===== src/rtl/control_sequencer.sv =====
// control_sequencer
// Hard-wired Moore control unit for the processor datapath. It fetches each
// instruction (PC -> MAR -> MDR -> IR), decodes the IR opcode and register
// fields, and sequences the execute steps for register-register ALU,
// multiply/divide and unary instructions. Strobes decode the registered
// state (and the IR, which is stable from T3), so each strobe lasts a whole
// clock cycle.
//
// Optional feature macro: SEQ_SINGLE_STEP_EN
//   When defined, adds input 'step'. END moves to PAUSE, which holds
//   (busy=0) until a rising edge on step (-> T0), or returns to IDLE when
//   run=0.
//
// Ports:
//   clk          system clock, rising edge
//   clr          asynchronous active-low reset
//   run          1 = fetch/execute, 0 = stop at next instruction boundary
//   ir[31:0]     IR contents: [31:27] opcode, [26:23] Ra, [22:19] Rb, [18:15] Rc
//   mem_ready    memory read data valid (only observed in T1)
//   step         (SEQ_SINGLE_STEP_EN only) single-step request
//   *_out        bus source strobes
//   *_in         register load strobes
//   inc_pc/read  PC increment / memory read
//   reg_out_sel  one-hot general-register bus source
//   reg_in_sel   one-hot general-register load
//   alu_op       ALU opcode
//   busy         high outside IDLE/HALT (and PAUSE)
//   halted       high in HALT
//   illegal      one-cycle pulse on an unsupported opcode
//   read_timeout sticky; set when the T1 wait reaches MEM_WAIT_MAX

module control_sequencer #(
  parameter int MEM_WAIT_MAX = 15
) (
  input  logic        clk,
  input  logic        clr,
  input  logic        run,
  input  logic [31:0] ir,
  input  logic        mem_ready,
`ifdef SEQ_SINGLE_STEP_EN
  input  logic        step,
`endif
  output logic        pc_out,
  output logic        zlow_out,
  output logic        zhigh_out,
  output logic        mdr_out,
  output logic        lo_out,
  output logic        hi_out,
  output logic        mar_in,
  output logic        z_in,
  output logic        pc_in,
  output logic        mdr_in,
  output logic        ir_in,
  output logic        y_in,
  output logic        hi_in,
  output logic        lo_in,
  output logic        inc_pc,
  output logic        read,
  output logic [15:0] reg_out_sel,
  output logic [15:0] reg_in_sel,
  output logic [4:0]  alu_op,
  output logic        busy,
  output logic        halted,
  output logic        illegal,
  output logic        read_timeout
);

  typedef enum logic [3:0] {
    S_IDLE, S_T0, S_T1, S_T2, S_T3, S_T4, S_T5, S_T6, S_END, S_HALT, S_PAUSE
  } state_t;

  localparam logic [3:0] WAIT_MAX = 4'(MEM_WAIT_MAX);

  state_t     state_q, state_d;
  logic [3:0] wcnt_q, wcnt_d;
  logic       tmo_q, tmo_d;

  logic [4:0] opcode;
  logic [3:0] ra, rb, rc;
  logic       is_alu, is_md, is_un, is_nop, is_halt, is_exec;
  logic       unused_ir_bits;

  assign opcode = ir[31:27];
  assign ra     = ir[26:23];
  assign rb     = ir[22:19];
  assign rc     = ir[18:15];
  assign unused_ir_bits = ^ir[14:0];

  // add, sub, shr, shl, ror, rol, and, or occupy the contiguous range 3..10
  assign is_alu  = (opcode >= 5'b00011) && (opcode <= 5'b01010);
  assign is_md   = (opcode == 5'b01110) || (opcode == 5'b01111);
  assign is_un   = (opcode == 5'b10000) || (opcode == 5'b10001);
  assign is_nop  = (opcode == 5'b11010);
  assign is_halt = (opcode == 5'b11011);
  assign is_exec = is_alu || is_md || is_un;

`ifdef SEQ_SINGLE_STEP_EN
  logic step_q;
  always_ff @(posedge clk or negedge clr) begin
    if (!clr) step_q <= 1'b0;
    else      step_q <= step;
  end
`endif

  always_ff @(posedge clk or negedge clr) begin
    if (!clr) begin
      state_q <= S_IDLE;
      wcnt_q  <= 4'd0;
      tmo_q   <= 1'b0;
    end else begin
      state_q <= state_d;
      wcnt_q  <= wcnt_d;
      tmo_q   <= tmo_d;
    end
  end

  always_comb begin
    state_d = state_q;
    wcnt_d  = wcnt_q;
    tmo_d   = tmo_q;
    case (state_q)
      S_IDLE: if (run) state_d = S_T0;
      S_T0: begin
        state_d = S_T1;
        wcnt_d  = 4'd0;
      end
      S_T1: begin
        if (mem_ready) state_d = S_T2;
        else if (wcnt_q != WAIT_MAX) wcnt_d = wcnt_q + 4'd1;
      end
      S_T2: state_d = S_T3;
      S_T3: begin
        if (is_halt)      state_d = S_HALT;
        else if (is_exec) state_d = S_T4;
        else              state_d = S_END;   // nop and illegal
      end
      S_T4: state_d = S_T5;
      S_T5: state_d = is_md ? S_T6 : S_END;
      S_T6: state_d = S_END;
`ifdef SEQ_SINGLE_STEP_EN
      S_END: state_d = run ? S_PAUSE : S_IDLE;
      S_PAUSE: begin
        if (!run)                 state_d = S_IDLE;
        else if (step && !step_q) state_d = S_T0;
      end
`else
      S_END: state_d = run ? S_T0 : S_IDLE;
`endif
      S_HALT: state_d = S_HALT;
      default: state_d = S_IDLE;
    endcase
    // Counter saturates at the limit, so this stays true until the next T0;
    // the flag itself is only cleared by reset.
    if (wcnt_d == WAIT_MAX) tmo_d = 1'b1;
  end

  always_comb begin
    pc_out      = 1'b0;
    zlow_out    = 1'b0;
    zhigh_out   = 1'b0;
    mdr_out     = 1'b0;
    lo_out      = 1'b0;
    hi_out      = 1'b0;
    mar_in      = 1'b0;
    z_in        = 1'b0;
    pc_in       = 1'b0;
    mdr_in      = 1'b0;
    ir_in       = 1'b0;
    y_in        = 1'b0;
    hi_in       = 1'b0;
    lo_in       = 1'b0;
    inc_pc      = 1'b0;
    read        = 1'b0;
    reg_out_sel = 16'h0000;
    reg_in_sel  = 16'h0000;
    alu_op      = 5'b00000;
    illegal     = 1'b0;
    busy        = !((state_q == S_IDLE) || (state_q == S_HALT) || (state_q == S_PAUSE));
    halted      = (state_q == S_HALT);
    case (state_q)
      S_T0: begin
        pc_out = 1'b1;
        mar_in = 1'b1;
        inc_pc = 1'b1;
        z_in   = 1'b1;
      end
      S_T1: begin
        zlow_out = 1'b1;
        pc_in    = 1'b1;
        read     = 1'b1;
        mdr_in   = 1'b1;
      end
      S_T2: begin
        mdr_out = 1'b1;
        ir_in   = 1'b1;
      end
      S_T3: begin
        if (is_exec) begin
          reg_out_sel = 16'h0001 << rb;
          y_in        = 1'b1;
        end else if (!is_nop && !is_halt) begin
          illegal = 1'b1;
        end
      end
      S_T4: begin
        alu_op      = opcode;
        z_in        = 1'b1;
        reg_out_sel = is_un ? (16'h0001 << rb) : (16'h0001 << rc);
      end
      S_T5: begin
        zlow_out = 1'b1;
        if (is_md) lo_in = 1'b1;
        else       reg_in_sel = 16'h0001 << ra;   // Ra written last
      end
      S_T6: begin
        zhigh_out = 1'b1;
        hi_in     = 1'b1;
      end
      default: ;
    endcase
  end

  assign read_timeout = tmo_q;

endmodule


===== config.mk =====
export PLATFORM = ihp-sg13g2
export DESIGN_NAME = control_sequencer
export DESIGN_NICKNAME = d
export VERILOG_FILES = /design/src/rtl/control_sequencer.sv
export SDC_FILE = /design/constraint.sdc
export NUM_CORES = 1
export LEC_CHECK = 0
export ABC_AREA = 1
export BUFFER_PORTS_ARGS = -buffer_cell sg13g2_buf_4
export CAP_MARGIN = 5
export CORE_UTILIZATION = 35
export DETAILED_ROUTE_END_ITERATION = 12
export GPL_ROUTABILITY_DRIVEN = 1
export PLACE_DENSITY = 0.63
export REMOVE_ABC_BUFFERS = 1
export SLEW_MARGIN = 20
export SYNTH_ARGS = -nofsm -noshare
export SYNTH_HDL_FRONTEND = slang
export SYNTH_SLANG_ARGS = --single-unit

===== constraint.sdc =====
create_clock -name clk -period 2.4 [get_ports clk]
set_input_delay 0.24 -clock clk [delete_from_list [all_inputs] [get_ports clk]]
set_output_delay 0.24 -clock clk [all_outputs]
set_load 0.01 [all_outputs]

===== ihp-sg13g2_excerpts/config.mk =====
# From ihp-sg13g2/config.mk (excerpt)
# A value set with ?= is a default, which the design's own settings replace.
export DONT_USE_CELLS += \
sg13g2_lgcp_1 \
sg13g2_sighold \
sg13g2_slgcp_1 \
sg13g2_dfrbp_2
export IO_PLACER_V ?= Metal2
export IO_PLACER_H ?= Metal3
export MIN_ROUTING_LAYER    ?= Metal2
export MAX_ROUTING_LAYER    ?= Metal5

===== ihp-sg13g2_excerpts/tech.lef =====
# From ihp-sg13g2/lef/sg13g2_tech.lef (excerpt)
LAYER Metal2
  TYPE ROUTING ;
  DIRECTION VERTICAL ;
  PITCH 0.48 ;
  WIDTH 0.20 ;
END Metal2
LAYER Metal3
  TYPE ROUTING ;
  DIRECTION HORIZONTAL ;
  PITCH 0.42 ;
  WIDTH 0.20 ;
END Metal3
LAYER Metal4
  TYPE ROUTING ;
  DIRECTION VERTICAL ;
  PITCH 0.48 ;
  WIDTH 0.20 ;
END Metal4
LAYER Metal5
  TYPE ROUTING ;
  DIRECTION HORIZONTAL ;
  PITCH 0.42 ;
  WIDTH 0.20 ;
END Metal5
# From ihp-sg13g2/lef/sg13g2_stdcell.lef (excerpt)
SITE CoreSite
  CLASS CORE ;
  SIZE 0.48 BY 3.78 ;
END CoreSite

===== ihp-sg13g2_excerpts/setRC.tcl =====
# From ihp-sg13g2/setRC.tcl (excerpt)
# Resistance in kohm and capacitance in pF, per um of wire. Final timing uses extracted values instead.
set_layer_rc -layer Metal2 -resistance 2.53519E-03 -capacitance 1.69121E-04
set_layer_rc -layer Metal3 -resistance 1.54329E-03 -capacitance 1.82832E-04
set_layer_rc -layer Metal4 -resistance 6.31424E-04 -capacitance 1.66454E-04
set_layer_rc -layer Metal5 -resistance 6.84051E-04 -capacitance 8.57431E-05
set_wire_rc -signal -resistance 2.07259E-03 -capacitance 1.73072E-04
set_wire_rc -clock -resistance 2.48603E-03 -capacitance 1.44812E-04

===== ihp-sg13g2_excerpts/cells.lib =====
/* An excerpt, not the whole library; the values are those that the flow read. Cells: for some kinds
   of gate, the type with the most total area after synthesis (run 1). It also covers part of the
   worst setup path after synthesis (run 1). Some of that path's arcs have their delay table, with
   only the index points near the path's slews and loads. The other tables are samples, cut to their
   first index points. Everything else is left out. */
/* ihp-sg13g2/lib/sg13g2_stdcell_typ_1p20V_25C.lib */
library (sg13g2_stdcell_typ_1p20V_25C) {
  delay_model : table_lookup;
  capacitive_load_unit (1,pf);
  leakage_power_unit : "1pW";
  time_unit : "1ns";
  voltage_unit : "1V";
  nom_temperature : 25;
  nom_voltage : 1.2;
  operating_conditions (sg13g2_stdcell_typ_1p20V_25C) {
    process : 1;
    temperature : 25;
    voltage : 1.2;
  }
  lu_table_template (TIMING_DELAY_7x7ds1) {
    variable_1 : input_net_transition;
    variable_2 : total_output_net_capacitance;
  }
  power_lut_template (passive_POWER_7x1ds1) {
    variable_1 : input_transition_time;
  }
  cell (sg13g2_buf_8) {
    area : 23.5872;
    pin (X) {
      direction : "output";
      function : "A";
      timing () {
        related_pin : "A";
        timing_sense : positive_unate;
        timing_type : combinational;
        cell_rise (TIMING_DELAY_7x7ds1) {
          index_1 ("0.0186, 0.0966, 0.174");
          index_2 ("0.001, 0.1872, 0.312");
          values ( \
            "0.0558704, 0.128711, 0.172578", \
            "0.0936785, 0.167695, 0.211413", \
            "0.118276, 0.194256, 0.23788" \
          );
        }
      }
    }
    pin (A) {
      direction : "input";
      capacitance : 0.00856578;
      rise_capacitance : 0.00870885;
      fall_capacitance : 0.00842272;
    }
  }
  cell (sg13g2_dfrbpq_1) {
    area : 48.9888;
    cell_leakage_power : 510.516;
    pin (Q) {
      direction : "output";
      function : "IQ";
    }
    pin (CLK) {
      direction : "input";
      capacitance : 0.00276968;
      rise_capacitance : 0.00296935;
      fall_capacitance : 0.00253673;
      internal_power () {
        rise_power (passive_POWER_7x1ds1) {
          index_1 ("0.0186, 0.0966, 0.174");
          values ( \
            "0.0110468, 0.0106605, 0.0106869" \
          );
        }
      }
    }
    pin (D) {
      direction : "input";
      capacitance : 0.00141962;
      rise_capacitance : 0.00140953;
      fall_capacitance : 0.00142972;
    }
    pin (RESET_B) {
      direction : "input";
      capacitance : 0.00508666;
      rise_capacitance : 0.00509659;
      fall_capacitance : 0.00507838;
    }
    ff (IQ,IQN) {
      clear : "RESET_B'";
      clocked_on : "CLK";
      next_state : "D";
    }
  }
  cell (sg13g2_inv_1) {
    area : 5.4432;
    cell_leakage_power : 63.0032;
    pin (Y) {
      direction : "output";
      function : "!(A)";
    }
    pin (A) {
      direction : "input";
      capacitance : 0.00286745;
      rise_capacitance : 0.0029192;
      fall_capacitance : 0.00281571;
    }
  }
  cell (sg13g2_inv_2) {
    area : 7.2576;
    pin (Y) {
      direction : "output";
      function : "!(A)";
      timing () {
        related_pin : "A";
        timing_sense : negative_unate;
        timing_type : combinational;
        cell_rise (TIMING_DELAY_7x7ds1) {
          index_1 ("0.0966, 0.174");
          index_2 ("0.001, 0.0468, 0.078");
          values ( \
            "0.0336635, 0.126716, 0.171697", \
            "0.0413265, 0.160105, 0.210484" \
          );
        }
      }
    }
    pin (A) {
      direction : "input";
      capacitance : 0.00567488;
      rise_capacitance : 0.0057764;
      fall_capacitance : 0.00557335;
    }
  }
  cell (sg13g2_nand2_1) {
    area : 7.2576;
    cell_leakage_power : 81.2456;
    pin (Y) {
      direction : "output";
      function : "!(A*B)";
    }
    pin (A) {
      direction : "input";
      capacitance : 0.00288593;
      rise_capacitance : 0.00292764;
      fall_capacitance : 0.00284422;
    }
    pin (B) {
      direction : "input";
      capacitance : 0.00297812;
      rise_capacitance : 0.00309603;
      fall_capacitance : 0.0028602;
    }
  }
  cell (sg13g2_nand2_2) {
    area : 10.8864;
    pin (Y) {
      direction : "output";
      function : "!(A*B)";
      timing () {
        related_pin : "A";
        timing_sense : negative_unate;
        timing_type : combinational;
        cell_rise (TIMING_DELAY_7x7ds1) {
          index_1 ("0.0186, 0.0966, 0.174");
          index_2 ("0.001, 0.0468");
          values ( \
            "0.0204448, 0.0866931", \
            "0.0389719, 0.129352", \
            "0.0479238, 0.162963" \
          );
        }
        cell_fall (TIMING_DELAY_7x7ds1) {
          index_1 ("0.0186, 0.0966");
          index_2 ("0.001, 0.0468");
          values ( \
            "0.027759, 0.128487", \
            "0.0486642, 0.169885" \
          );
        }
      }
    }
    pin (A) {
      direction : "input";
      capacitance : 0.00559162;
      rise_capacitance : 0.00568422;
      fall_capacitance : 0.00549903;
    }
    pin (B) {
      direction : "input";
      capacitance : 0.00571313;
      rise_capacitance : 0.00595231;
      fall_capacitance : 0.00547395;
    }
  }
  cell (sg13g2_nand3_1) {
    area : 9.072;
    pin (Y) {
      direction : "output";
      function : "!(A*B*C)";
      timing () {
        related_pin : "A";
        timing_sense : negative_unate;
        timing_type : combinational;
        cell_fall (TIMING_DELAY_7x7ds1) {
          index_1 ("0.0186, 0.0966, 0.174");
          index_2 ("0.001, 0.0234");
          values ( \
            "0.0439296, 0.180243", \
            "0.0694206, 0.217081", \
            "0.0856332, 0.252329" \
          );
        }
      }
    }
    pin (A) {
      direction : "input";
      capacitance : 0.00287977;
      rise_capacitance : 0.00291574;
      fall_capacitance : 0.0028438;
    }
    pin (B) {
      direction : "input";
      capacitance : 0.00300949;
      rise_capacitance : 0.00311491;
      fall_capacitance : 0.00290407;
    }
    pin (C) {
      direction : "input";
      capacitance : 0.00297917;
      rise_capacitance : 0.00310025;
      fall_capacitance : 0.00285809;
    }
  }
  cell (sg13g2_nor2_2) {
    area : 10.8864;
    pin (Y) {
      direction : "output";
      function : "!(A+B)";
      timing () {
        related_pin : "B";
        timing_sense : negative_unate;
        timing_type : combinational;
        cell_fall (TIMING_DELAY_7x7ds1) {
          index_1 ("0.0186, 0.0966");
          index_2 ("0.001, 0.0234");
          values ( \
            "0.0197571, 0.0476104", \
            "0.0386333, 0.0870498" \
          );
        }
      }
    }
    pin (A) {
      direction : "input";
      capacitance : 0.00580332;
      rise_capacitance : 0.0057576;
      fall_capacitance : 0.00584904;
    }
    pin (B) {
      direction : "input";
      capacitance : 0.00560432;
      rise_capacitance : 0.00575112;
      fall_capacitance : 0.00545751;
    }
  }
  cell (sg13g2_nor4_1) {
    area : 10.8864;
    cell_leakage_power : 99.7618;
    pin (Y) {
      direction : "output";
      function : "!(A+B+C+D)";
    }
    pin (A) {
      direction : "input";
      capacitance : 0.00298675;
      rise_capacitance : 0.0029524;
      fall_capacitance : 0.00302109;
    }
    pin (B) {
      direction : "input";
      capacitance : 0.003003;
      rise_capacitance : 0.00299387;
      fall_capacitance : 0.00301212;
    }
    pin (C) {
      direction : "input";
      capacitance : 0.00297233;
      rise_capacitance : 0.00298617;
      fall_capacitance : 0.00295848;
    }
    pin (D) {
      direction : "input";
      capacitance : 0.00283259;
      rise_capacitance : 0.00292446;
      fall_capacitance : 0.00274073;
    }
  }
}

Word-level counts from Yosys, hierarchy flattened. Cells that the tools add are included.

Add/subtract/negate cells: 1. Magnitude comparators: 2. Equality and inequality tests: 20. Shift-type cells: 3. Multiplexer cells: 29. Reduce and logical (&&, ||, !) cells: 15.

Operators with widths (number): $mux 16 (4); $shl 1x4->16 const A (3); $pmux 4 s10 (1); $pmux 16 s2 (1); $mux 4 (7); $eq 5x5->1 const B (4); $eq 4x3->1 const B (4); $eq 4x4->1 const B (4); $mux 1 (14); $eq 5x4->1 const B (2); $eq 4x2->1 const B (2); $pmux 4 s2 (1); $logic_or 1x1->1 (6); $ge 5x2->1 const B (1); $le 5x4->1 const B (1); $mux 5 (1); $add 4x1->4 const B (1); $eq 4x1->1 const B (1); $logic_not 4->1 (1); $ne 2x2->1 const B (2); $ne 4x4->1 const B (1); $reduce_or 2->1 (2); $logic_not 1->1 (3); $logic_and 1x1->1 (2); $reduce_and 2->1 (1).

Register bits: 9. Output and inout port bits: 57. Word-level logic and storage cells: 73.

Logic depth before layout (Yosys ltp). Gate-level depths: netlist (run 1).

Depth after elaboration: 7. Gate-level depth with buffers: 10. Depth with buffers taken out: 10.

Worst setup path before layout (run 1). OpenSTA, ideal clock, no wires.

Path type: input port to output port. Start point: input port ir[29]. End point: output port reg_out_sel[11]. Arrival: 888 ps. Required time: 2160 ps. Slack: 1272 ps. Stages: 10. Buffers on the path: 1. Cells stage by stage: nor2_2 nand3_1 inv_2 nor2_2 nand2_2 nand2_2 nand2_2 buf_8 nand2_2 nand2_2.

Word-level cells in the longest chain between the ends: 6. Elaborated cells on any way between the ends: 14. Those cells by class: order compare: 2; eq/ne: 4; mux: 3; reduce/logical: 5.

Ends and longest elaborated chain: from (decl) (RTL line 38) `input logic [31:0] ir,`; $ge 5x2->1, or another cell as far along (RTL line 90) `assign is_alu = (opcode >= 5'b00011) && (opcode <= 5'b01010);`; $logic_and 1x1->1 or $logic_or 1x1->1 (tied branches) (RTL line 90, 91); $logic_or 1x1->1 (2 in a row) (RTL line 95) `assign is_exec = is_alu || is_md || is_un;`; $mux 16 (RTL line 198) `if (is_exec) begin`; $pmux 16 s2 * (RTL line 180) `case (state_q)`; to (decl) (RTL line 59) `output logic [15:0] reg_out_sel,`.

Mark *: on every way between the ends. The rest lies on a longest branch, timed or not.

Final worst setup path (run 1).
Start point: register state_q[1]. End point: output port reg_out_sel[2].

Word-level cells in the longest chain between the ends: 2. Elaborated cells on any way between the ends: 3. Those cells by class: eq/ne: 2; mux: 1.

Ends and longest elaborated chain: from (decl) (RTL line 74) `state_t state_q, state_d;`; from (signal assigned) (RTL line 111) `state_q <= state_d;`; $eq 4x3->1 (RTL line 180); $pmux 16 s2 * (RTL line 180).

Marked as above.

Cells and area after synthesis (run 1), for the excerpt's cell types.
Cells by type: dfrbpq_1 (number 9, area 440.9 sq um); nand2_1 (number 53, area 384.7 sq um); nand2_2 (number 26, area 283.0 sq um); nor4_1 (number 20, area 217.7 sq um); inv_1 (number 27, area 147.0 sq um); nand3_1 (number 12, area 108.9 sq um); buf_8 (number 4, area 94.3 sq um); inv_2 (number 6, area 43.5 sq um); nor2_2 (number 4, area 43.5 sq um); other types (17) (number 85, area 742.1 sq um); total (number 246, area 2505.7 sq um).

Slew, load and delay along the worst setup path after synthesis (run 1). OpenSTA, ideal clock, no wires.

Path type: input port to output port. Arrival at the input port: 0.2400 ns.

Arcs: nor2_2 (timing arc A -> Y, edge in and out fall -> rise, slew at the input 0.0000 ns, fanout 2, load 0.0059 pF, arc delay 0.0481 ns, arrival at the output 0.2881 ns); nand3_1 (timing arc A -> Y, edge in and out rise -> fall, slew at the input 0.0400 ns, fanout 3, load 0.0113 pF, arc delay 0.1148 ns, arrival at the output 0.4029 ns); inv_2 (timing arc A -> Y, edge in and out fall -> rise, slew at the input 0.1175 ns, fanout 5, load 0.0180 pF, arc delay 0.0728 ns, arrival at the output 0.4756 ns); nor2_2 (timing arc B -> Y, edge in and out rise -> fall, slew at the input 0.0599 ns, fanout 2, load 0.0083 pF, arc delay 0.0424 ns, arrival at the output 0.5181 ns); nand2_2 (timing arc A -> Y, edge in and out fall -> rise, slew at the input 0.0447 ns, fanout 1, load 0.0057 pF, arc delay 0.0342 ns, arrival at the output 0.5524 ns); nand2_2 (timing arc A -> Y, edge in and out rise -> fall, slew at the input 0.0338 ns, fanout 7, load 0.0236 pF, arc delay 0.0836 ns, arrival at the output 0.6359 ns); nand2_2 (timing arc A -> Y, edge in and out fall -> rise, slew at the input 0.0894 ns, fanout 4, load 0.0175 pF, arc delay 0.0690 ns, arrival at the output 0.7049 ns); buf_8 (timing arc A -> X, edge in and out rise -> rise, slew at the input 0.0574 ns, fanout 10, load 0.0568 pF, arc delay 0.0967 ns, arrival at the output 0.8016 ns); nand2_2 (timing arc A -> Y, edge in and out rise -> fall, slew at the input 0.0428 ns, fanout 1, load 0.0055 pF, arc delay 0.0448 ns, arrival at the output 0.8464 ns); nand2_2 (timing arc A -> Y, edge in and out fall -> rise, slew at the input 0.0452 ns, fanout 1, load 0.0100 pF, arc delay 0.0414 ns, arrival at the output 0.8878 ns).

Arrival: 0.8878 ns. Required time: 2.1600 ns. Slack: 1.2722 ns.

==> impl_metrics.ini, run 1 <==
[die]
boundaryPins = 93
die_area_mm2 = 0.01431
die_h_um = 119.6
core_mm2 = 0.006985
rows = 22
tapCellCount = 0
start_util = 0.3587
die_x_um = 119.6

[synthesis]
synth.ff_latch_count = 9
netlist_area_mm2 = 0.002506
synthDistinctLibCells = 26
yosysWarnings = 1
ys.flop_type = dfrbpq_1
synthCells = 246
ys_seq_area_frac = 0.1760
synth_compound_area_frac = 0.05214
synth_comb_area_leader = simple AND/OR/NAND/NOR gates
synth_xor_area_frac = 0
synth-simple-area-share = 0.6191
avgSynthCellArea_um2 = 10.19
synthMuxAreaShare = 0

[timing]
worst_slew_pin_slew_ns = 0.2587
fin_crit_ns = 1.698
min_period_over_period = 0.7076
slew_violations = 0
fin_tns_setup_ns = 0
grt_setup_unrepaired = no
finalSetupViolCount = 0
drv_fanout = 0
max_freq_mhz = 588.9
finalClockSkew_ns = 0.005352
hold_viol = 0
relSlewSlack = 0.8968

[critical_path]
reg2reg_depth = 9
worstPathArrival_ns = 1.46
r2r_slack_ns = 1.36
end_kind = output pin
path_class = flip-flop to output pin
startpoint_type = flip-flop
cp_cell_sequence = nor2_1, nor2b_1, nand2_2, nand2_2, buf_1, nand2_1, nand2_1, buf_4
cp.required_ns = 2.16
critPathSlowestCell = dfrbpq_1
critPathMaxStageDelay_ns = 0.21
cp_max_fo = 8

[power_and_ir_drop]
p_per_area_mw_per_mm2 = 233.7
p_leak_uw = 0.2350
vdd_drop_max_mv = 1.260

[grt]
antenna_found_initial = 0
grt_pass1_wl_um = 10500
grt_pass1_vias = 1773
overflow = 0
track_usage = 0.06366
grt_max_degree = 9

[layout]
layout-drive-gt1-share = 0.3699
final_cells = 319
n_fill_cell = 459
finalNetCount = 356
mostFrequentLayoutCells = 78 x buf_4, 53 x nand2_1, 28 x inv_1, 26 x nand2_2, 22 x nor2_1
final_common_cell = buf_4
diodes = 0
area_growth_pct = 40.77

[clocking]
numCtsBuffers = 3
cts-resized-gates = 0
cts-hold-fix-buffers = 0
cts.sinks = 9
postCtsSetupBuffers = 0
clk_pin_slew_worst_paths_ns = 0.04
htree_levels = 1
tritoncts = built
cts.path.max_buffers = 2
clockRootBuffer = buf_4
clk_latency_ns = 0.17

[drt]
ant_nets = 0
drcViolationCount = 0
wl_per_cell_um = 20.55
first_iter_violations = 78
vias = 1689
avgViaCountPerCell = 5.295
routed_wl_um = 6556
first_pass_iters = 4
metal4WireLength_um = 93
wl_metal3_um = 2984
wl_metal2_um = 3478

[place]
post-dp-hpwl_um = 5677
port-buffer-count = 75
place_congestion = 0.5657
place_inst = 315

[flow_run]
cap_violations = 0

[outcome]
status = finished, final reports clean

[hold_path]
hold_class = input port to async pin
final timing paths:
check | startpoint | endpoint
worst max-delay path | state_q[1] | reg_out_sel[2]
worst min-delay path | clr | read_timeout
worst max register to register | state_q[0] | read_timeout
worst min register to register | read_timeout | read_timeout
max in group asynchronous | clr | wcnt_q[1]
min in group clk | read_timeout | read_timeout
per-stage QoR:
stage	hold slack (ns)	utilization	power, uW	cell area [um2]	worst slack (ns)
floorplan	0.2876	-	527.2	2339	1.239
global placement	0.2790	0.4979	741.8	3478	0.7991
detailed placement	0.2952	0.4979	744.1	3478	0.7877
CTS	0.2390	0.5049	830.4	3527	0.7028
global route	0.2309	0.5049	890.1	3527	0.5364
finish	0.2426	0.5049	824.2	3527	0.7018
per-layer routing:
layer   track usage  vias to the layer above  share of wire
Metal5            0                        -              0
Metal4            0                        0          0.014
Metal3       0.1074                       26           0.46
Metal2       0.1523                      733           0.53
Metal1            -                      930              -
Yosys cell counts (2+ instances only):
master / number / share of area
nor2_2: 4 / 0.017
buf_1: 9 / 0.026
o21ai_1: 8 / 0.029
buf_8: 4 / 0.038
inv_2: 6 / 0.017
nand2_1: 53 / 0.15
nor2b_1: 6 / 0.022
a21oi_1: 5 / 0.018
nand2_2: 26 / 0.11
nor2_1: 22 / 0.064
nor4_1: 20 / 0.087
nand3_1: 12 / 0.043
dfrbpq_1: 9 / 0.18
and2_1: 2 / 0.0072
nor3_1: 19 / 0.069
inv_1: 27 / 0.059
nand2b_1: 5 / 0.018
registers in the layout, summed over array words and instances, names as in the netlist:
register and count:
wcnt_q 4, read_timeout 1, state_q 4
logic make-up after synthesis:
family          count (synthesis)
buf+inv                        48
compound gates                 14
simple gates                  174
other cells                     1
flops                           9
area by class of cell:
class,instances,area (um2),area share
Clock buffer,3,43.55,0.01235
Inverter,34,201.4,0.05710
Timing Repair Buffer,82,1139,0.3230
Tie cell,2,14.52,0.004115
Clock inverter,1,5.443,0.001543
Multi-Input combinational cell,188,1682,0.4769
Sequential cell,9,440.9,0.1250
critical path: cells and delay by family (launching register included):
kind                   cells  cell delay [ns]
buffers and inverters      2             0.31
DFF                        1             0.21
and+or+nand+nor            6             0.76
report_power, final:
| part | internal, uW | switching, uW | total [uW] |
|---|---|---|---|
| Combinational | 207 | 241 | 448 |
| Clock | 47.1 | 37.7 | 85.0 |
| Sequential | 267 | 23.7 | 291 |
Note: power is estimated with default switching activity, not from simulation.
==> run 2, diff against run 1 <==
--- a/config.mk
+++ b/config.mk
@@ -11,7 +11,7 @@
 export CORE_UTILIZATION = 35
 export DETAILED_ROUTE_END_ITERATION = 12
 export GPL_ROUTABILITY_DRIVEN = 1
-export PLACE_DENSITY = 0.63
+export PLACE_DENSITY = 0.65
 export REMOVE_ABC_BUFFERS = 1
 export SLEW_MARGIN = 20
 export SYNTH_ARGS = -nofsm -noshare
==> constraint.sdc (replaced) <==
create_clock -name clk -period 1.4 [get_ports clk]
set_input_delay 0.14 -clock clk [delete_from_list [all_inputs] [get_ports clk]]
set_output_delay 0.14 -clock clk [all_outputs]
set_load 0.01 [all_outputs]
==> run 2 against run 1 <==
Net effect:
- global-route usage is 0.17 points lower
- design area rose by 4.1%
- critical path depth is the same
- setup slack worse by 0.63 ns
- count of clock-buffer cells in the layout did not move
- worst hold slack got worse by 0.075 ns
- die area is the same
- clock power rose by 62%
- core utilization rose by 2.1 points
- critical endpoint is now reg_in_sel[8]
==> impl_metrics.ini, run 2 (synthesis gave the netlist of run 1 again) <==
[drt]
wl_per_cell_um = 20.31
routed_wl_um = 6641
ant_nets = 0
first_pass_iters = 4
drcViolationCount = 0
avgViaCountPerCell = 5.336
vias = 1745
first_iter_violations = 70

[power_and_ir_drop]
cell_internal_pwr_uw = 910.6
p_leak_uw = 0.2259
seqPwrFrac = 0.348
p_comb_frac = 0.556
switching_share = 0.3647
switchingPower_uw = 522.9
vdd_drop_max_mv = 3.450
p_per_area_mw_per_mm2 = 390.6
pwr-share-clk = 0.096
power_uw = 1434

[layout]
layout-drive-gt1-share = 0.3914
multiInputGateArea_mm2 = 0.001751
final_common_cell = buf_4
finalNetCount = 364
seqCellArea_um2 = 440.9
n_fill_cell = 462
final_core_util = 0.5255
area_growth_pct = 46.49
diodes = 0
mostFrequentLayoutCells = 78 x buf_4, 53 x nand2_1, 28 x inv_1, 26 x nand2_2, 20 x nor2_1
final_cells = 327

[critical_path]
end_kind = output pin
path_class = flip-flop to output pin
r2r_end = read_timeout
critPathSlowestCell = dfrbpq_1
worstPathArrival_ns = 1.19
cp.required_ns = 1.26
critPathMaxStageDelay_ns = 0.20
cp_common_cell = nand2_2
cp_num_buf_inv = 3
cp_cell_sequence = inv_1, nand2_2, nor2_2, nor2b_2, nand2_2, buf_1, nor2_1, buf_4
worstReg2RegStart = state_q[1]
reg2reg_depth = 9
crit_family = simple AND/OR/NAND/NOR gates
cp_max_fo = 8
r2r_slack_ns = 0.37
startpoint_type = flip-flop

[grt]
track_usage = 0.06199
grt_pass1_vias = 1745
overflow = 0
grt_max_degree = 9
antenna_found_initial = 0
grt_pass1_wl_um = 10330

[place]
place_inst = 317
port-buffer-count = 75
place_ws_ns = 0.1988
place_congestion = 0.5700
post-dp-hpwl_um = 5729

[die]
rows = 22
die_x_um = 119.6
tapCellCount = 0
core_mm2 = 0.006985
die_area_mm2 = 0.01431
boundaryPins = 93
start_util = 0.3587
die_h_um = 119.6

[timing]
fin_crit_ns = 1.326
relSlewSlack = 0.8947
max_freq_mhz = 754.0
min_period_over_period = 0.9473
finalSetupViolCount = 0
hold_viol = 0
finalClockSkew_ns = 0.002460
timing.final.ws_setup_ns = 0.07376
drv_fanout = 0
slew_violations = 0
whs_ns = 0.1678
worst_slew_pin_slew_ns = 0.2641

[clocking]
tritoncts = built
cts.path.max_buffers = 2
clk_latency_ns = 0.16
clk_pin_slew_worst_paths_ns = 0.04
numCtsBuffers = 3
htree_levels = 1
clockRootBuffer = buf_4
cts.sinks = 9
cts-hold-fix-buffers = 0

[hold_path]
hold_class = input port to async pin

[outcome]
status = finished, final reports clean

[flow_run]
cap_violations = 0
## run 2: metrics by stage
step	setup TNS [ns]	instance area, um2
floorplan	0	2339
global placement	0	3509
detailed placement	0	3509
CTS	0	3558
global route	-0.03665	3671
finish	0	3671
## run 2: final cells by class
class	count	area share
sequential	9	0.1201
inverter	34	0.05487
timing repair buffer	90	0.3307
clock inverter	1	0.001483
multi-input combinational	188	0.4770
clock buffer	3	0.01186
tie	2	0.003955
## run 2: worst max-delay path by stage
stage,from,end,slack (ns),cells past startpoint
2_1_floorplan,state_q[0],read_timeout,0.41,9
3_3_place_gp,ir[29],reg_out_sel[2],0.22,12
3_5_place_dp,ir[29],reg_out_sel[2],0.20,12
4_1_cts,state_q[3],reg_out_sel[2],0.04,9
5_1_grt,state_q[3],reg_in_sel[8],-0.03,8
6_report,state_q[3],reg_in_sel[8],0.07,8
## run 2: timing repair
action / in CTS / in global routing
endpoints found under the setup margin: 0 / 24
setup buffers: 0 / 6
gates resized for setup: 0 / 9
## run 2: metal layers
metal / vias to the layer above / GRT usage / routed length [um]
Metal2: 748 / 0.1574 / 3651
Metal1: 958 / - / -
Metal5: - / 0 / 1
Metal3: 37 / 0.09780 / 2863
Metal4: 2 / 0 / 125
## run 2: power by group through the flow
stage / combinational (uW) / sequential (uW) / clock [uW]
floorplan: 412 / 492 / 0
global placement: 781 / 499 / 0
detailed placement: 782 / 502 / 0
CTS: 785 / 499 / 140
global route: 881 / 505 / 151
finish: 797 / 498 / 138
